===== src/rtl/mem_pkg.sv =====
// Shared definitions for the memory-access stage: FSM state encoding,
// syscall codes and byte-enable constants.
package mem_pkg;

    typedef enum logic [1:0] {
        ST_IDLE = 2'd0,
        ST_BUSY = 2'd1,
        ST_DONE = 2'd2
    } state_t;

    localparam logic [31:0] SYS_PRINT_INT = 32'd1;
    localparam logic [31:0] SYS_EXIT      = 32'd10;
    localparam logic [3:0]  BE_WORD       = 4'b1111;

    // Single-byte lane enable selected by the low address bits
    function automatic logic [3:0] byte_lane(input logic [1:0] addr_lo);
        return 4'b0001 << addr_lo;
    endfunction

endpackage


===== src/rtl/mem_stage_store_format.sv =====
// store_format: combinational store-lane formatter. Word accesses (loads and
// store-word) use all four lanes; store-byte replicates the low data byte
// across the word and enables only the addressed lane.
module store_format
    import mem_pkg::*;
(
    input  logic [1:0]  i_addr_lo,
    input  logic        i_sb,
    input  logic [31:0] i_wdata,
    output logic [3:0]  o_be,
    output logic [31:0] o_wdata
);

    // Select lane enables and data replication for byte vs word stores
    always_comb begin
        o_be    = BE_WORD;
        o_wdata = i_wdata;
        if (i_sb) begin
            o_be    = byte_lane(i_addr_lo);
            o_wdata = {4{i_wdata[7:0]}};
        end
    end

endmodule


===== src/rtl/mem_stage.sv =====
// mem_stage: M stage of the 5-stage pipeline. Issues data-memory accesses on
// a req/ack bus, stalls upstream while an access is outstanding, loads the
// M->W register and retires print/halt syscalls.
// Optional build macro MEM_ALIGN_CHECK_EN: misaligned word accesses are
// dropped (no request, no stall, W bubble) and flagged on sticky align_err.
module mem_stage
    import mem_pkg::*;
#(
    parameter int unsigned TIMEOUT = 256,
    parameter int unsigned CNT_W   = 9
) (
    input  logic        clk,
    input  logic        rst_n,
    input  logic        RegWriteM,
    input  logic        MemtoRegM,
    input  logic        MemWriteM,
    input  logic        MemWriteSBM,
    input  logic [31:0] ALUOutM,
    input  logic [31:0] WriteDataM,
    input  logic [4:0]  WriteRegM,
    input  logic [31:0] PCPlus4M,
    input  logic        JalM,
    input  logic        sysM,
    input  logic [31:0] regvM,
    input  logic [31:0] regaM,
    output logic        StallM,
    output logic        mem_req,
    output logic        mem_we,
    output logic [31:0] mem_addr,
    output logic [31:0] mem_wdata,
    output logic [3:0]  mem_be,
    input  logic        mem_ack,
    input  logic [31:0] mem_rdata,
    output logic        RegWriteW,
    output logic        MemtoRegW,
    output logic        JalW,
    output logic [31:0] ReadDataW,
    output logic [31:0] ALUOutW,
    output logic [31:0] PCPlus4W,
    output logic [4:0]  WriteRegW,
    output logic        sys_valid,
    output logic [31:0] sys_code,
    output logic [31:0] sys_arg,
    output logic        halt,
`ifdef MEM_ALIGN_CHECK_EN
    output logic        align_err,
`endif
    output logic        bus_err
);

    state_t           r_state;
    logic [CNT_W-1:0] r_cnt;
    logic [31:0]      r_rdata;

    logic             w_memop;
    logic             w_misalign;
    logic             w_issue;
    logic             w_timeout;
    logic [3:0]       w_be;
    logic [31:0]      w_wdata;

    assign w_memop = MemtoRegM | MemWriteM | MemWriteSBM;

`ifdef MEM_ALIGN_CHECK_EN
    assign w_misalign = ~halt & (MemtoRegM | MemWriteM) & (|ALUOutM[1:0]);
`else
    assign w_misalign = 1'b0;
`endif

    // A halted core or a rejected misaligned access never reaches the bus
    assign w_issue   = w_memop & ~halt & ~w_misalign;
    assign w_timeout = (r_cnt == CNT_W'(TIMEOUT - 1));
    assign StallM    = ((r_state == ST_IDLE) & w_issue) | (r_state == ST_BUSY);

    store_format u_store_format (
        .i_addr_lo (ALUOutM[1:0]),
        .i_sb      (MemWriteSBM),
        .i_wdata   (WriteDataM),
        .o_be      (w_be),
        .o_wdata   (w_wdata)
    );

    // Access FSM: register bus fields on issue, hold them while BUSY, capture read data
    always_ff @(posedge clk or negedge rst_n) begin
        if (!rst_n) begin
            r_state   <= ST_IDLE;
            r_cnt     <= '0;
            r_rdata   <= '0;
            mem_req   <= 1'b0;
            mem_we    <= 1'b0;
            mem_addr  <= '0;
            mem_wdata <= '0;
            mem_be    <= '0;
            bus_err   <= 1'b0;
        end else begin
            case (r_state)
                ST_IDLE: begin
                    if (w_issue) begin
                        r_state   <= ST_BUSY;
                        r_cnt     <= '0;
                        mem_req   <= 1'b1;
                        mem_we    <= MemWriteM | MemWriteSBM;
                        mem_addr  <= {ALUOutM[31:2], 2'b00};
                        mem_wdata <= w_wdata;
                        mem_be    <= w_be;
                    end
                end
                ST_BUSY: begin
                    r_cnt <= r_cnt + 1'b1;
                    if (mem_ack) begin
                        r_state <= ST_DONE;
                        r_rdata <= mem_rdata;
                        mem_req <= 1'b0;
                        mem_we  <= 1'b0;
                    end else if (w_timeout) begin
                        r_state <= ST_DONE;
                        r_rdata <= '0;
                        mem_req <= 1'b0;
                        mem_we  <= 1'b0;
                        bus_err <= 1'b1;
                    end
                end
                ST_DONE: begin
                    r_state <= ST_IDLE;
                end
                default: begin
                    r_state <= ST_IDLE;
                end
            endcase
        end
    end

    // M->W pipeline register: bubble while stalled, otherwise load the M-stage instruction
    always_ff @(posedge clk or negedge rst_n) begin
        if (!rst_n) begin
            RegWriteW <= 1'b0;
            MemtoRegW <= 1'b0;
            JalW      <= 1'b0;
            ReadDataW <= '0;
            ALUOutW   <= '0;
            PCPlus4W  <= '0;
            WriteRegW <= '0;
        end else if (StallM) begin
            RegWriteW <= 1'b0;
        end else begin
            RegWriteW <= RegWriteM & ~halt & ~w_misalign;
            MemtoRegW <= MemtoRegM;
            JalW      <= JalM;
            ReadDataW <= r_rdata;
            ALUOutW   <= ALUOutM;
            PCPlus4W  <= PCPlus4M;
            WriteRegW <= WriteRegM;
        end
    end

    // Syscall retirement: one-cycle pulse when the stage advances; exit code sets sticky halt
    always_ff @(posedge clk or negedge rst_n) begin
        if (!rst_n) begin
            sys_valid <= 1'b0;
            sys_code  <= '0;
            sys_arg   <= '0;
            halt      <= 1'b0;
        end else begin
            sys_valid <= 1'b0;
            if (!StallM && sysM && !halt) begin
                sys_valid <= 1'b1;
                sys_code  <= regvM;
                sys_arg   <= regaM;
                if (regvM == SYS_EXIT) begin
                    halt <= 1'b1;
                end
            end
        end
    end

`ifdef MEM_ALIGN_CHECK_EN
    // Sticky flag for word accesses rejected because of a misaligned address
    always_ff @(posedge clk or negedge rst_n) begin
        if (!rst_n) begin
            align_err <= 1'b0;
        end else if (!StallM && w_misalign) begin
            align_err <= 1'b1;
        end
    end
`endif

endmodule

===== config.mk =====
export PLATFORM = ihp-sg13g2
export DESIGN_NAME = mem_stage
export DESIGN_NICKNAME = d
export VERILOG_FILES = /design/src/rtl/mem_pkg.sv /design/src/rtl/mem_stage_store_format.sv /design/src/rtl/mem_stage.sv
export SDC_FILE = /design/constraint.sdc
export NUM_CORES = 1
export LEC_CHECK = 0
export ABC_AREA = 1
export BUFFER_PORTS_ARGS = -buffer_cell sg13g2_buf_2
export CELL_PAD_IN_SITES_DETAIL_PLACEMENT = 1
export CELL_PAD_IN_SITES_GLOBAL_PLACEMENT = 1
export CORE_MARGIN = 24
export CORE_UTILIZATION = 40
export CTS_CLUSTER_SIZE = 4
export DETAILED_ROUTE_END_ITERATION = 6
export PLACE_DENSITY = 0.91
export SETUP_SLACK_MARGIN = 0.1
export SLEW_MARGIN = 10
export SYNTH_ARGS = -nofsm -noshare
export SYNTH_HDL_FRONTEND = slang
export SYNTH_SLANG_ARGS = --single-unit

===== constraint.sdc =====
create_clock -name clk -period 1.5 [get_ports clk]
set_input_delay 0.225 -clock clk [delete_from_list [all_inputs] [get_ports clk]]
set_output_delay 0.225 -clock clk [all_outputs]
set_load 0.1 [all_outputs]

===== ihp-sg13g2_excerpts/config.mk =====
# Some lines of ihp-sg13g2/config.mk
# The design's config.mk overrides what is set with ?=.
export DONT_USE_CELLS += \
sg13g2_lgcp_1 \
sg13g2_sighold \
sg13g2_slgcp_1 \
sg13g2_dfrbp_2
export CORE_MARGIN ?= 17.5
export PLACE_DENSITY ?= 0.65
export MIN_ROUTING_LAYER    ?= Metal2
export MAX_ROUTING_LAYER    ?= Metal5

===== ihp-sg13g2_excerpts/tech.lef =====
# Some lines of ihp-sg13g2/lef/sg13g2_tech.lef
LAYER Metal2
  TYPE ROUTING ;
  DIRECTION VERTICAL ;
  PITCH 0.48 ;
  WIDTH 0.20 ;
END Metal2
LAYER Metal3
  TYPE ROUTING ;
  DIRECTION HORIZONTAL ;
  PITCH 0.42 ;
  WIDTH 0.20 ;
END Metal3
LAYER Metal4
  TYPE ROUTING ;
  DIRECTION VERTICAL ;
  PITCH 0.48 ;
  WIDTH 0.20 ;
END Metal4
LAYER Metal5
  TYPE ROUTING ;
  DIRECTION HORIZONTAL ;
  PITCH 0.42 ;
  WIDTH 0.20 ;
END Metal5
# Some lines of ihp-sg13g2/lef/sg13g2_stdcell.lef
SITE CoreSite
  CLASS CORE ;
  SIZE 0.48 BY 3.78 ;
END CoreSite

===== ihp-sg13g2_excerpts/setRC.tcl =====
# Some lines of ihp-sg13g2/setRC.tcl
# Resistance in kohm and capacitance in pF, per um of wire. Final timing uses extracted values instead.
set_layer_rc -layer Metal2 -resistance 2.53519E-03 -capacitance 1.69121E-04
set_layer_rc -layer Metal3 -resistance 1.54329E-03 -capacitance 1.82832E-04
set_layer_rc -layer Metal4 -resistance 6.31424E-04 -capacitance 1.66454E-04
set_layer_rc -layer Metal5 -resistance 6.84051E-04 -capacitance 8.57431E-05
set_wire_rc -signal -resistance 2.07259E-03 -capacitance 1.73072E-04
set_wire_rc -clock -resistance 2.48603E-03 -capacitance 1.44812E-04

===== ihp-sg13g2_excerpts/cells.lib =====
/* Parts of the Liberty data used for synthesis and timing (excerpt, values as in the source).
   Cells: for some kinds of gate, the type with the most total area after synthesis of the first
   run. It also covers part of the worst setup path after synthesis of the first run. Delay tables
   are given for some arcs of that path, cut to the rows and columns near its slews and loads.
   Everything else is left out. */
/* ihp-sg13g2/lib/sg13g2_stdcell_typ_1p20V_25C.lib */
library (sg13g2_stdcell_typ_1p20V_25C) {
  delay_model : table_lookup;
  capacitive_load_unit (1,pf);
  leakage_power_unit : "1pW";
  time_unit : "1ns";
  voltage_unit : "1V";
  nom_temperature : 25;
  nom_voltage : 1.2;
  operating_conditions (sg13g2_stdcell_typ_1p20V_25C) {
    process : 1;
    temperature : 25;
    voltage : 1.2;
  }
  lu_table_template (TIMING_DELAY_7x7ds1) {
    variable_1 : input_net_transition;
    variable_2 : total_output_net_capacitance;
  }
  cell (sg13g2_buf_4) {
    area : 14.5152;
    pin (X) {
      direction : "output";
      function : "A";
      timing () {
        related_pin : "A";
        timing_sense : positive_unate;
        timing_type : combinational;
        cell_rise (TIMING_DELAY_7x7ds1) {
          index_1 ("0.0186, 0.0966, 0.174");
          index_2 ("0.001, 0.0936");
          values ( \
            "0.0708627, 0.146472", \
            "0.112562, 0.189354", \
            "0.142069, 0.221334" \
          );
        }
      }
    }
    pin (A) {
      direction : "input";
      capacitance : 0.00370215;
    }
  }
  cell (sg13g2_dfrbpq_1) {
    area : 48.9888;
    cell_leakage_power : 510.516;
    pin (Q) {
      direction : "output";
      function : "IQ";
      timing () {
        related_pin : "CLK";
        timing_sense : non_unate;
        timing_type : rising_edge;
        cell_fall (TIMING_DELAY_7x7ds1) {
          index_1 ("0.0186, 0.0966, 0.174");
          index_2 ("0.0648, 0.108, 0.18");
          values ( \
            "0.300859, 0.396453, 0.555453", \
            "0.338701, 0.434144, 0.593605", \
            "0.363899, 0.459339, 0.618299" \
          );
        }
      }
    }
    pin (CLK) {
      direction : "input";
      capacitance : 0.00276968;
    }
    pin (D) {
      direction : "input";
      capacitance : 0.00141962;
    }
    pin (RESET_B) {
      direction : "input";
      capacitance : 0.00508666;
    }
    ff (IQ,IQN) {
      clear : "RESET_B'";
      clocked_on : "CLK";
      next_state : "D";
    }
  }
  cell (sg13g2_mux2_1) {
    area : 18.144;
    cell_leakage_power : 246.339;
    pin (X) {
      direction : "output";
      function : "(!S*A0)+(S*A1)";
    }
    pin (A0) {
      direction : "input";
      capacitance : 0.00278055;
    }
    pin (A1) {
      direction : "input";
      capacitance : 0.00288461;
    }
    pin (S) {
      direction : "input";
      capacitance : 0.00505031;
    }
  }
  cell (sg13g2_nand2_2) {
    area : 10.8864;
    pin (Y) {
      direction : "output";
      function : "!(A*B)";
      timing () {
        related_pin : "B";
        timing_sense : negative_unate;
        timing_type : combinational;
        cell_fall (TIMING_DELAY_7x7ds1) {
          index_1 ("0.0966, 0.174");
          index_2 ("0.001, 0.0468");
          values ( \
            "0.0573555, 0.170153", \
            "0.0707263, 0.201703" \
          );
        }
      }
    }
    pin (A) {
      direction : "input";
      capacitance : 0.00559162;
    }
    pin (B) {
      direction : "input";
      capacitance : 0.00571313;
    }
  }
  cell (sg13g2_nor2_1) {
    area : 7.2576;
    pin (Y) {
      direction : "output";
      function : "!(A+B)";
      timing () {
        related_pin : "B";
        timing_sense : negative_unate;
        timing_type : combinational;
        cell_rise (TIMING_DELAY_7x7ds1) {
          index_1 ("0.0966, 0.174, 0.3294");
          index_2 ("0.001, 0.0234");
          values ( \
            "0.0583183, 0.203188", \
            "0.0706742, 0.236449", \
            "0.0875366, 0.294866" \
          );
        }
      }
    }
    pin (A) {
      direction : "input";
      capacitance : 0.00304068;
    }
    pin (B) {
      direction : "input";
      capacitance : 0.00291906;
    }
  }
  cell (sg13g2_o21ai_1) {
    area : 9.072;
    cell_leakage_power : 126.64;
    pin (Y) {
      direction : "output";
      function : "!((A1+A2)*B1)";
    }
    pin (A1) {
      direction : "input";
      capacitance : 0.00337155;
    }
    pin (A2) {
      direction : "input";
      capacitance : 0.0033406;
    }
    pin (B1) {
      direction : "input";
      capacitance : 0.00320963;
    }
  }
}

# After elaboration in Yosys (flattened, before gate mapping)
# Cells that the tools add are included.
# word_totals
reg_bits,282
output_inout_bits,242
wordCells,68
# op_classes
addsub,1
eq_ne,5
shift,1
mux,18
n_bitwise,9
reduce_logical,14
# ops
cell,n
32-bit 2-to-1 mux,3
"32-bit by 4-bit equality test with 1-bit output, second input constant",1
9-bit case mux with 2 select lines,1
2-bit AND reduction,5
"9-bit by 1-bit adder with 9-bit output, second input constant",1
"9-bit by 8-bit equality test with 1-bit output, second input constant",1
9-bit 2-to-1 mux,1
1-bit 2-to-1 mux,6
2-bit 2-to-1 mux,3
3-bit AND reduction,2
4-bit 2-to-1 mux,1
1-bit OR,4
1-bit case mux with 2 select lines,2
2-bit case mux with 2 select lines,1
2-bit nonzero test,2
"1-bit by 2-bit << shifter with 4-bit output, first input constant",1
1-bit bitwise AND,3
"3-bit inequality test, second input constant",1
"2-bit by 1-bit equality test with 1-bit output, second input constant",1
1-bit logical AND,2
1-bit zero test,2
2-bit zero test,1
"2-bit inequality test, second input constant",1
1-bit NOT,2

# Longest topological paths before layout
# Gate-level depths: netlist of the first run.
# depth
depth_word,9
ltp_mapped,13

# Modules after synthesis
# From an unflattened synthesis of the first run, not the netlist that was laid out.
# unflattened
cells_unflattened,869
hier_area_um2,20698.7
# by_module_without_submodules
module,instances,cells_each,area_each_um2,seq_area_each_um2
mem_stage,1,791,20043.7,13814.8
store_format,1,78,655.0,0.0

# Worst setup path after synthesis of the first run
# OpenSTA, ideal clock, no wires.
# synth_timing
path_type,reg-to-output
from,reg halt
to,out StallM
t_arrival_ps,1092
t_required_ps,1275
setup_slack_ps,183
stages_incl_launch_ff,7
cell_sequence,dfrbpq_1 -> nor2_1 -> nand2_2 -> nand2_2 -> buf_4 -> buf_2 -> buf_2
# synth_between
elab_chain_cells,4
# synth_lines
item,line_no,text
from (decl),mem_stage.sv:44,"output logic halt,"
from (signal assigned),mem_stage.sv:162,halt <= 1'b0;
from (signal assigned),mem_stage.sv:170,halt <= 1'b1;
1-bit NOT,mem_stage.sv:71,assign w_issue = w_memop & ~halt & ~w_misalign;
1-bit bitwise AND,mem_stage.sv:71,
1-bit bitwise AND,mem_stage.sv:73,assign StallM = ((r_state == ST_IDLE) & w_issue) | (r_state == ST_BUSY);
1-bit OR,mem_stage.sv:73,
to (decl),mem_stage.sv:26,"output logic StallM,"
# No other way between the ends.

# Final worst setup path of the first run
# layout_timing
from,reg r_state[0]
to,reg ReadDataW[11]
# layout_between
elab_chain_cells,3
elab_cells_between_ends,4
# layout_lines
item,line_no,text
from (decl),mem_stage.sv:51,state_t r_state;
from (signal assigned),mem_stage.sv:86,r_state <= ST_IDLE;
from (signal assigned),mem_stage.sv:99,r_state <= ST_BUSY;
from (signal assigned),mem_stage.sv:111,r_state <= ST_DONE;
2-bit zero test,mem_stage.sv:73,
1-bit bitwise AND,mem_stage.sv:73,
1-bit OR (*),mem_stage.sv:73,
to (signal assigned),mem_stage.sv:149,ReadDataW <= r_rdata;
to (decl),mem_stage.sv:37,"output logic [31:0] ReadDataW,"
# Mark *: on every way between the ends. The rest lies on a longest branch, timed or not.
# A chain may end at the register's enable or synchronous reset.

# The excerpt's cells in the synthesized netlist of the first run
# synth_cells_by_type
lib_cell,n,total_area_um2
dfrbpq_1,282,13814.8
o21ai_1,190,1723.7
mux2_1,74,1342.7
nor2_1,46,333.8
buf_4,8,116.1
nand2_2,3,32.7
types not in the excerpt (20),469,3692.3
total,1072,21056.1

# Cell delays on the worst setup path before layout of the first run
# OpenSTA, ideal clock, no wires.
# synth_launch
path_type,reg-to-output
launch_clock_arrival_ns,0.0000
# synth_path_arcs
lib_cell,arc,edge_in_out,input_slew_ns,output_load_pF,cell_delay_ns,out_arrival_ns
dfrbpq_1,CLK->Q,rise->fall,0.0000,0.1057,0.3823,0.3823
nor2_1,B->Y,fall->rise,0.3242,0.0060,0.1325,0.5148
nand2_2,B->Y,rise->fall,0.1152,0.0083,0.0794,0.5942
nand2_2,A->Y,fall->rise,0.0471,0.0039,0.0319,0.6261
buf_4,A->X,rise->rise,0.0269,0.0211,0.0917,0.7178
buf_2,A->X,rise->rise,0.0385,0.0273,0.1061,0.8239
buf_2,A->X,rise->rise,0.0666,0.1318,0.2686,1.0924
# synth_capture
t_arrival_ns,1.0924
t_required_ns,1.2750
setup_slack_ns,0.1826

==> impl.org, run 1 <==
** Outcome
- The run finished, with violations left.
- The final reports fail on max-fanout violations.

** Power and ir drop
- In this run the power density over the cells is 776.1 nW/um2.
- NetSw :: 4.117 mW
- VDD sags by at most just over 10 mV.
- Cell-internal power :: around 20 mW
- Of the total power, the share spent switching nets is between 15 and 20%.
- Combinational cells account for under 10% of the total power.
- Sequential Power Share :: 42.7%
- Power comes to 23.97 mW.
- Part of the total power dissipated in the clock network :: a little over half
- Leak :: around 1400 nW

** Critical path
- At the worst endpoint, the required time is about 1700 ps.
- Reg-to-reg setup timing slack :: about 170 ps
- Slowest cell on the critical path :: sg13g2_buf_1
- The cell that appears most often on the critical path is sg13g2_buf_1.
- WP data arrival :: ~1600 ps
- Worst R2R Start :: r_state[0]
- In this run the worst setup path begins at r_state[0].
- Kind of end point of the critical path :: flip-flop
- Worst setup SP type :: flip-flop
- Worst r2r dst :: ReadDataW[11]
- The largest single stage delay on the critical path is approximately 200 ps.
- Traced cell by cell, the critical path runs through nor2b_2, inv_2, nand2_2, buf_8, buf_2, buf_1, buf_1, nand2_1, o21ai_1.
- Setup crit end :: ReadDataW[11]
- Measured in cells, the most critical reg-to-reg path has a length of 9.
- Crit Path Max Fanout :: 8
- The setup path with the least slack is of type flip-flop to flip-flop.

** Route
- Via count normalized by instance count :: approximately 6.3
- For this block, the via count after detailed routing is roughly 11k.
- In the routed design, unresolved DRC markers number 0.
- ANT nets after route :: 0
- Dividing the detail-routed wire length by the instance count gives between 40 and 50 um.
- Number of iterations in the first detailed-routing pass :: 5
- Total Routed Length :: between 70 and 80 mm
- The first routing iteration left approximately 700 violations.

** Min path
- The worst hold path belongs to the class primary input to flip-flop.

** STA
- Setup violations remaining at the end of the flow were counted as 0.
- The number of hold violations in the final report was 0.
- Final clock period utilization by the worst path :: a little under 90%
- Total negative slack :: 0 ps
- Peak Freq :: 750.4 MHz
- Unrepaired setup endpoints after global routing :: false
- At the pin with the least slew margin, the transition time is around 280 ps.
- Fin Clk Skew :: approximately 5.9 ps
- The max-fanout violation count came to 1.
- The final max-slew violation count came to 0.
- The clock period could shrink to between 1000 and 1500 ps.
- In this run the tightest slew margin relative to its limit is 88.86%.

** Clock network
- At the later pin of the worst-skew pair, clock insertion delay measures 390 ps.
- TritonCTS created between 80 and 90 clock buffers.
- The tree is rooted in a sg13g2_buf_8.
- Clock slew at the register clock pins of the worst setup and hold paths :: about 20 ps
- H-Tree Level Count :: 4
- Deepest clock path buffer count :: 3
- Clock sink total :: around 280
- Clock tree from TritonCTS :: built

** Floorplan
- Count of standard-cell rows :: 60
- For this configuration, the core starts out at a cell density of 40.55%.
- After floorplanning, the core was sized to cover 51,930 um2.
- The die is approximately 280 um wide.
- Across the placement rows, the number of tap cells is 0.
- Area enclosed by the die boundary :: ~77,000 um2
- In this run the vertical extent of the chip is roughly 280 um.
- Top-level I/O count :: between 400 and 500

** Logic synthesis
- Summing the sequential cell areas from Yosys gives 65.61% of the chip area.
- After synthesis, the mean cell area works out to 19.64 um2.
- Library cell with the largest summed area after synthesis :: sg13g2_dfrbpq_1
- Number of instances in the synthesized netlist :: 1,072
- Synth area leaders :: sg13g2_dfrbpq_1 66%, sg13g2_o21ai_1 8.2%, sg13g2_mux2_1 6.4%
- Summing every instance area after synthesis gives around 21,000 um2.
- Synthesis Warnings :: 1
- Count of state elements after synthesis :: 282
- Post-synth top area share :: about two thirds
- The netlist uses 26 different library cells.

** Global routing
- Number of global-route vias before repair :: about 11k
- GR Util Metal2 :: between 30% and 40%
- Global route hottest layer :: Metal2
- The initial antenna violation count came to 0.
- Across every metal layer, demand over resource in global routing totals 11.85%.
- Metal4 GRT Util :: less than 1%
- Residual overflow from global routing :: 0
- Maximum number of pins on one net before global-route repair :: 17
- In the global route stage, Metal3 resource usage came out at between 10% and 20%.
- Global-route wire length before repair :: around 100 mm

** Place
- Area after detailed placement :: 25,490 um2
- The count of buffers added on input and output ports is between 400 and 500.
- Final estimated routing congestion in global placement :: between 0.6 and 0.7
- Half-perimeter wire length after detailed placement :: between 40 and 50 mm
- Once placement completed, the tool counted placed cells totaling roughly 1.6k.

** Cells and area
- Nets@finish :: 1,966
- The repair_antennas step left the layout with diodes totalling 0.
- Final cell count without fillers :: approximately 1.8k
- Measured on the finished design, the core utilization comes to 59.47%.
- Cells with a size suffix above 1 make up approximately a third of the layout.
- Post-route design area :: a little over 30,000 um2
- From synthesis to final layout, the design area changed by 46.67%.

** Run
- The tool flagged a number of max-cap violations equal to 0.
[per-stage QoR]
step | setup WS (ps) | hold slack [ps]
after floorplan | 182.6 | 271.3
after global placement | 136.3 | 276.3
after detailed placement | 43.84 | 280.5
after CTS | 113.8 | 0.1864
after global routing | 90.44 | -2.942
final | 167.5 | 28.56
[routing by layer]
metal / vias up / wire length [um]
Metal4: 0 / 3513
Metal5: - / 0
Metal3: 395 / 29260
Metal1: 5054 / -
Metal2: 5610 / 40450
[how the worst min path moves through the flow]
stage | start | slack (ps) | to | depth (start not counted)
finish | regaM[11] | 30 | sys_arg[11] | 3
global route | mem_rdata[22] | -3 | r_rdata[22] | 3
floorplan | r_cnt[8] | 270 | r_cnt[8] | 2
detailed placement | ALUOutW[0] | 280 | ALUOutW[0] | 2
CTS | regvM[20] | 0.2 | sys_code[20] | 3
global placement | ReadDataW[0] | 280 | ReadDataW[0] | 2
[layout by cell type, fill, tap and decap left out, drive strengths merged]
cell type,count
nor2,47
a21o,1
o21ai,190
a21oi,31
inv,164
nor3,8
buf,702
nor2b,6
dlygate4sd3,52
nand3,9
nand2,188
nand2b,2
nand4,6
nor4,2
and3,1
dfrbpq,282
tielo,2
and2,1
mux2,74
[area by class of cell]
class                   count  area [um2]
fillers                  3149       21050
tie cells                   2       14.52
clock buffers              97        4378
inverters                 163       894.5
flip-flops and latches    282       13820
repair buffers            657        6349
multi-input cells         566        5423
clock inverters             1       7.258
[worst max-delay path, delay by kind of cell (launching register included)]
kind                   cells  cell delay, ps
flip-flops                 1             180
AO/OA/AOI/OAI              1              80
AND/OR/NAND/NOR            3             310
buffers and inverters      5             610
[kinds of logic after synthesis]
family | synth area share (%)
other cells | 0.03447
mux | 6.377
buf+inv | 8.617
compound gates | 9.582
flops | 65.61
simple gates | 9.780
[cells in the mapped netlist, drive strengths merged]
library cell and count:
nand2b 2, dfrbpq 282, nor2 47, and3 1
tielo 1, nand3 9, nor4 2, a21oi 31
nand4 6, nor3 8, a21o 1, mux2 74
inv 163, buf 60, o21ai 190, nor2b 6
and2 1, nand2 188
[flip-flops by register name, indices dropped and copies added (netlist names), 2 cells and up]
signal and cells:
ALUOutW 32, mem_addr 30, WriteRegW 5, r_cnt 9
r_state 2, PCPlus4W 32, ReadDataW 32, sys_arg 32
r_rdata 32, sys_code 32, mem_wdata 32, mem_be 4
[repair_timing]
item,in CTS,in global routing
pin swaps,1,1
gates cloned,0,0
endpoints found under the hold margin,45,8
setup buffers,3,5
setup endpoints to repair,13,81
hold buffers,44,8
gates resized for setup,4,22
[power groups by stage]
stage	Clock, mW	Combinational, mW	Sequential, mW
CTS	12.6	0.999	10.2
floorplan	0	0.123	10.6
global route	13.0	1.09	10.2
global placement	0	0.877	10.3
finish	12.7	1.04	10.2
detailed placement	0	0.901	10.3
No activity file was read; power rests on OpenSTA's default activity.
==> run 2, diff against run 1 <==
BUFFER_PORTS_ARGS = -buffer_cell sg13g2_buf_4   (was -buffer_cell sg13g2_buf_2)
GPL_TIMING_DRIVEN = 0   (was not set)
SETUP_SLACK_MARGIN = 0.3   (was 0.1)
==> impl.org, run 2 (synthesized netlist as in run 1, its figures left out) <==
** Critical path
- Among all stages on the critical path, the largest delay is contributed by sg13g2_dfrbpq_2.
- Delay of the slowest cell on the worst path :: 180 ps (-20 ps)
- The maximum fanout along the worst path is 8 (unchanged).
- Cell family with the largest share of critical-path delay :: buffers and inverters
- Count of buffering cells on the critical path with inverters included :: 10 (+5)
- Chain of cells forming the critical path :: nor2b_2, inv_2, nand2_2, buf_8, buf_2, inv_4, nand3_1, buf_4, buf_8, buf_16, buf_16, buf_16, buf_8, o21ai_1
- Critical path startpoint :: r_state[0]
- The worst setup path is launched from a flip-flop.
- STA classifies the critical path endpoint as a flip-flop.
- The arrival time of data at the critical path endpoint came to 1770 ps (+200 ps).
- Endpoint required time on the critical path :: 1740 ps (about the same)
- Crit path kind :: flip-flop to flip-flop
- The startpoint identified for the worst register-to-register timing path is r_state[0].

** Global routing
- Global-route wire length before repair :: 117.8 mm (+16%)
- The total routing usage reported by global routing came to 14.07% (+2.2 points).
- The initial antenna violation count came to 0 (unchanged).
- Number of global-route vias before repair :: 12.12k (+7.3%)
- Residual overflow from global routing :: 0 (unchanged)
- Maximum number of pins on one net before global-route repair :: 17 (unchanged)

** Clock network
- TritonCTS built the clock tree.
- The clock network latency to the later pin of the worst-skew pair is 400 ps (about the same).
- Deepest clock path buffer count :: 3 (unchanged)
- TritonCTS buffer count :: 88 (unchanged)
- CTS placed an instance of sg13g2_buf_8 at the clock tree root.
- The clock transition at the registers of the reported paths came to 20 ps (about the same).
- The maximum level of the CTS H-tree was 4 (unchanged).
- Clock sink total :: 282 (unchanged)

** Place
- The sum of net half-perimeters after detailed placement came to 53.65 mm (+11%).
- Final estimated routing congestion in global placement :: 0.6288 (+0.21%)
- The total cell area at the placement stage came to 28,290 um2 (+11%).
- Worst setup slack before clock tree synthesis :: -535.3 ps (-579.1 ps)
- Buffers added on ports :: 444 (-0.22%)

** Cells and area
- Share of cells above drive strength 1 :: 40.49% (+6.8 points)
- Number of diodes :: 0 (unchanged)
- Nets@finish :: 2,081 (+5.8%)
- The area growth from synthesis to layout is 77.77%.
- Leaving out fill and tap cells, the most frequent cells in the layout are 452 x sg13g2_buf_4, 278 x sg13g2_dfrbpq_1, 190 x sg13g2_o21ai_1.
- Post-route design area :: 37,430 um2 (+21%)
- Leaving out fill and tap cells, the most frequent cell in the layout is sg13g2_buf_4.
- Fillers :: 2,727 (-13%)

** Route
- DR WL/cell :: 50.60 um (+22%)
- DRC errors left :: 0 (unchanged)
- The remaining number of nets flagged by the antenna check after routing came to 0 (unchanged).
- The initial detailed-routing violation count came to 1,041 (+45%).
- Number of iterations in the first detailed-routing pass :: 5 (unchanged)
- Via count normalized by instance count :: 6.629 (+6.0%)
- The routed via count came to 12.51k (+13%).
- The final wirelength is 95.49 mm (+30%).

** Outcome
- Failing checks :: max-fanout violations, negative setup slack
- The run finished, with violations left.

** STA
- Fin Clk Skew :: 15.11 ps (+9.163 ps)
- Worst Max-Slew Pin Slew :: 320.2 ps (+40.79 ps)
- Number of max-fanout violations in the final report :: 1 (unchanged)
- The worst slew margin relative to its limit came to 87.23% (-1.6 points).
- The final clock period utilization by the worst path is 101.7% (+13 points).
- The final max-slew violation count is 0 (unchanged).
- The peak clock frequency supported by timing is 655.2 MHz (-13%).
- Count of endpoints failing hold in the final timing report :: 0 (unchanged)
- The worst hold margin was 20.93 ps (-7.635 ps).
- Unrepaired setup endpoints after global routing :: true
- The minimum period implied by the final worst setup slack was 1526 ps (+193.7 ps).
- Final setup margin :: -26.22 ps (-193.7 ps)
- Final-report setup violation count :: 3 (+3)

** Floorplan
- Count of standard-cell rows :: 60 (unchanged)
- The number of well taps was 0 (unchanged).
- Area enclosed by the die boundary :: 76,970 um2 (unchanged)
- Core area :: 51,930 um2 (unchanged)
- The starting utilization of the core area was 40.55% (unchanged).
- The number of top-level pins came to 448 (unchanged).
- Y dimension of the die :: 277.4 um (unchanged)
- The horizontal die dimension was 277.4 um (unchanged).

** Power and ir drop
- Max rail drop VDD :: 21.34 mV (+110%)
- The leakage component of the power came to 1183 nW (-17%).
- Power density of the placed cells :: 660.8 nW/um2 (-15%)
- Overall power :: 24.73 mW (+3.2%)

** Min path
- The worst hold path begins at mem_rdata[26].
- The path class of the tightest hold or removal check is primary input to flip-flop.

** Run
- The max-cap check violation count was 0 (unchanged).
[run 2: cell types whose count changed in the layout (fill, tap and decap cells not counted), sizes merged]
cell,previous run,this run
dlygate4sd3,52,120
buf,702,753
[run 2: layout make-up]
class	instances	area, um2	share of cell area, %
Buffer	60	1600	4.275
Clock buffer	101	4407	11.77
Clock inverter	1	7.258	0.01939
Inverter	163	899.9	2.404
Multi-Input combinational cell	566	5708	15.25
Sequential cell	282	13820	36.93
Tie cell	2	14.52	0.03878
Timing Repair Buffer	712	10970	29.31
[run 2: worst paths after layout]
check / to / slack [ps] / depth (start not counted)
min in group asynchronous: r_cnt[8] / 310 / 3
worst max register to register: sys_arg[16] / -30 / 14
max in group asynchronous: r_cnt[3] / 310 / 6
worst min register to register: sys_code[25] / 290 / 2
worst min-delay path: r_rdata[26] / 20 / 3
worst max-delay path: sys_arg[16] / -30 / 14
[run 2: report_power, final]
| part | internal [mW] | switching (mW) |
|---|---|---|
| Clock | 9.34 | 3.77 |
| Combinational | 0.592 | 0.777 |
| Sequential | 10.2 | 0.0501 |
[run 2: layer usage]
layer	part of all wire, %	up-vias	wire [um]	GRT usage, %
Metal3	39	684	36790	19.86
Metal5	0.037	-	35	0
Metal4	7.6	8	7264	1.308
Metal2	54	6530	51400	37.06
Metal1	-	5286	-	-
[run 2: metrics by stage]
step | utilization [%] | setup TNS (ps) | std cells
2_1_floorplan | - | 0 | 1073
3_3_place_gp | 52.98 | -203590 | 1517
3_5_place_dp | 54.47 | -49690 | 1624
4_1_cts | 67.81 | 0 | 1829
5_1_grt | 72.08 | -2832 | 1887
6_report | 72.08 | -41.06 | 1887
[run 2: what timing repair did]
action / 4_1_cts / 5_1_grt
pin swaps: 11 / 22
resized for setup: 153 / 191
endpoints found under the hold margin: 84 / 39
setup endpoints to repair: 316 / 256
setup buffers: 21 / 20
hold buffers: 82 / 38
[run 2: worst min-delay path, cell delays in order]
cell	delay [ps]
sg13g2_buf_4	60
sg13g2_nand2_1	40
sg13g2_o21ai_1	50
==> run 3, diff against run 2 <==
==> constraint.sdc (replaced) <==
create_clock -name clk -period 1.5 [get_ports clk]
set_input_delay 0.225 -clock clk [delete_from_list [all_inputs] [get_ports clk]]
set_output_delay 0.225 -clock clk [all_outputs]
set_load 0.005 [all_outputs]
==> impl.org, run 3 (synthesized netlist as in run 1, its figures left out) <==
** Floorplan
- Area enclosed by the die boundary :: 76,970 um2 (unchanged)
- The core region area came to 51,930 um2 (unchanged).
- Count of standard-cell rows :: 60 (unchanged)
- Y dimension of the die :: 277.4 um (unchanged)
- Starting density of the core :: 40.55% (unchanged)
- The horizontal die dimension is 277.4 um (unchanged).
- Top-level I/O count :: 448 (unchanged)
- Tap Cells :: 0 (unchanged)

** Power and ir drop
- The maximum vdd ir drop was 14.36 mV (-33%).
- The total power after layout came to 24.25 mW (-1.9%).
- The leakage component of the power was 1195 nW (+1.0%).
- The power per cell area is 655.3 nW/um2 (-0.83%).

** Critical path
- Count of buffering cells on the critical path with inverters included :: 11 (+1)
- Delay of the slowest cell on the worst path :: 180 ps (about the same)
- Traced cell by cell, the critical path runs through nor2b_2, inv_2, nand2_2, buf_8, buf_2, buf_8, inv_8, nand3_1, buf_4, buf_16, buf_16, buf_8, buf_16, buf_16, o21ai_1.
- Crit Path Max Fanout :: 8 (unchanged)
- In this run the worst setup path terminates at sys_code[15].
- Worst r2r dst :: sys_code[15]
- The reg-to-reg setup timing slack is -70 ps (-40 ps).
- Total stage count of the critical path :: 15 (+1)
- Worst R2R Start :: r_state[0]
- The number of cells on the worst reg-to-reg path is 15 (+1).
- The data required time at the worst endpoint came to 1740 ps (about the same).
- On the critical path the largest part of the delay comes from buffers and inverters.
- The largest individual stage delay along the critical path comes from the cell sg13g2_dfrbpq_2.
- The worst setup path is captured at a flip-flop.
- STA classifies the critical path startpoint as a flip-flop.
- WP data arrival :: 1810 ps (+40 ps)
- Critical path startpoint :: r_state[0]
- The cell that appears most often on the critical path is sg13g2_buf_16.
- By startpoint and endpoint, the worst setup path is classified as flip-flop to flip-flop.

** Cells and area
- The library cell used most frequently in the layout, excluding fill and tap cells, is sg13g2_buf_4.
- Core Util, Final :: 71.27% (-0.81 points)
- Nets@finish :: 2,065 (-0.77%)
- Share of cells above drive strength 1 :: 39.53% (-0.96 points)
- Number of diodes :: 0 (unchanged)
- In the layout the commonest cells are 453 x sg13g2_buf_4, 275 x sg13g2_dfrbpq_1, 190 x sg13g2_o21ai_1.
- Area growth from synthesis to layout :: 75.77%
- The post-route cell area was 37,010 um2 (-1.1%).
- Register area :: 13,830 um2 (about the same)
- The fill cell instance count of the final layout is 2,754 (+0.99%).
- Multi-input gate area :: 5630 um2 (-1.4%)

** Route
- The routed via count is 12.67k (+1.3%).
- The vias per cell was 6.788 (+2.4%).
- The post-detailed-route wirelength per cell was 51.80 um (+2.4%).
- The remaining number of nets flagged by the antenna check after routing came to 0 (unchanged).
- DRC errors left :: 0 (unchanged)
- The initial detailed-routing violation count came to 1,151 (+11%).
- Number of iterations in the first detailed-routing pass :: 4 (-1)
- The final wirelength is 96.70 mm (+1.3%).

** Clock network
- Clock slew at the register clock pins of the worst setup and hold paths :: 20 ps (about the same)
- Clk Tree Root Cell :: sg13g2_buf_8
- TritonCTS buffer count :: 88 (unchanged)
- The clock network latency to the later pin of the worst-skew pair came to 400 ps (about the same).
- Clock sink total :: 282 (unchanged)
- Deepest clock path buffer count :: 3 (unchanged)
- TritonCTS built the clock tree.
- H-Tree Level Count :: 4 (unchanged)

** Global routing
- Maximum number of pins on one net before global-route repair :: 17 (unchanged)
- The global-route wire length before repair came to 120.4 mm (+2.2%).
- The overall overflow remaining after global route came to 0 (unchanged).
- The number of global-route vias before repair is 12.18k (+0.47%).
- Tot GR Track Use :: 14.48% (+0.41 points)
- The initial antenna violation count is 0 (unchanged).

** Outcome
- The checks that failed: max-fanout violations, negative setup slack.
- The flow ran to the end, but the final reports show violations.

** Place
- The global placer's final weighted congestion was 0.6244 (-0.70%).
- Half-perimeter wire length after detailed placement :: 53.79 mm (+0.26%)
- The total cell area at the placement stage was 28,260 um2 (about the same).
- The number of buffers added on ports was 444 (unchanged).

** STA
- Fin Clk Skew :: 12.01 ps (-3.096 ps)
- The final clock period utilization by the worst path came to 104.4% (+2.7 points).
- Number of max-fanout violations in the final report :: 1 (unchanged)
- Headroom to the max-slew limit :: 87.85% (+0.62 points)
- Final Slew Violations :: 0 (unchanged)
- Worst Max-Slew Pin Slew :: 304.6 ps (-15.60 ps)
- The number of hold violations in the final report was 0 (unchanged).
- The peak clock frequency supported by timing came to 638.5 MHz (-2.6%).
- Min cycle time layout :: 1566 ps (+39.96 ps)
- Worst hold slack after final layout :: 18.53 ps (-2.398 ps)
- The post-route worst setup slack was -66.18 ps (-39.96 ps).
- Unrepaired setup endpoints after global routing :: true
- The setup violation total in the final timing report is 11 (+8).

** Run
- The max-cap check violation count was 0 (unchanged).

** Min path
- Hold WC Path Type :: primary input to flip-flop
==> run 3: cell count changes in the layout (fill, tap and decap cells not counted), moves of 3 or more <==
cell / previous run / this run
sg13g2_nand2_1: 126 / 141
sg13g2_nand2_2: 62 / 47
sg13g2_dlygate4sd3_1: 120 / 106
sg13g2_buf_2: 23 / 18
sg13g2_buf_8: 69 / 64
sg13g2_buf_1: 75 / 78
sg13g2_dfrbpq_1: 278 / 275
sg13g2_dfrbpq_2: 4 / 7
==> run 3: per-stage QoR <==
step / instances / worst slack, ps / TNS (ps)
after floorplan: 1073 / 380.3 / 0
after global placement: 1517 / -835.3 / -198520
after detailed placement: 1621 / -695.4 / -67590
after CTS: 1820 / 76.56 / 0
after global routing: 1867 / -105.9 / -1469
final: 1867 / -66.18 / -309.4
==> run 3: final cells by class <==
| cell class | count | share of cell area (%) |
|---|---|---|
| plain buffers | 60 | 3.853 |
| clock buffers | 97 | 11.83 |
| clock inverters | 1 | 0.01961 |
| inverters | 163 | 2.451 |
| multi-input cells | 566 | 15.21 |
| flip-flops and latches | 282 | 37.36 |
| tie cells | 2 | 0.03922 |
| repair buffers | 696 | 29.23 |
==> run 3: what timing repair did <==
action / CTS / global route
gates cloned: 0 / 0
pin swaps: 13 / 39
hold buffers: 87 / 19
setup buffers: 14 / 28
endpoints found under the setup margin: 255 / 215
endpoints found under the hold margin: 94 / 20
resized for setup: 147 / 168
==> run 3: report_power, final <==
part / total (mW) / internal (mW) / switching, mW
Sequential: 10.3 / 10.2 / 0.0511
Clock: 13.0 / 9.31 / 3.69
Combinational: 0.996 / 0.563 / 0.432
==> run 3: worst min path at each step <==
stage | from | endpoint | slack, ps | cells after the start
after floorplan | bus_err | bus_err | 270 | 1
after global placement | sys_arg[8] | sys_arg[8] | 280 | 2
after detailed placement | sys_arg[7] | sys_arg[7] | 280 | 2
after CTS | ALUOutM[10] | mem_addr[10] | 0.3 | 3
after global routing | regaM[3] | sys_arg[3] | -10 | 3
final | regaM[4] | sys_arg[4] | 20 | 3
==> run 3: worst register-to-register path, stage delays in order (launching register included) <==
cell,delay [ps]
sg13g2_dfrbpq_2,180
sg13g2_nor2b_2,90
sg13g2_inv_2,40
sg13g2_nand2_2,50
sg13g2_buf_8,80
sg13g2_buf_2,90
sg13g2_buf_8,90
sg13g2_inv_8,30
sg13g2_nand3_1,80
sg13g2_buf_4,120
sg13g2_buf_16,90
sg13g2_buf_16,90
sg13g2_buf_8,80
sg13g2_buf_16,70
sg13g2_buf_16,80
sg13g2_o21ai_1,140
==> run 3: metal layers <==
metal	global-route usage (%)	vias to the layer above	routed length, um
Metal1	-	5285	-
Metal2	38.50	6642	52060
Metal3	19.78	737	36730
Metal4	1.828	9	7861
Metal5	0	-	44
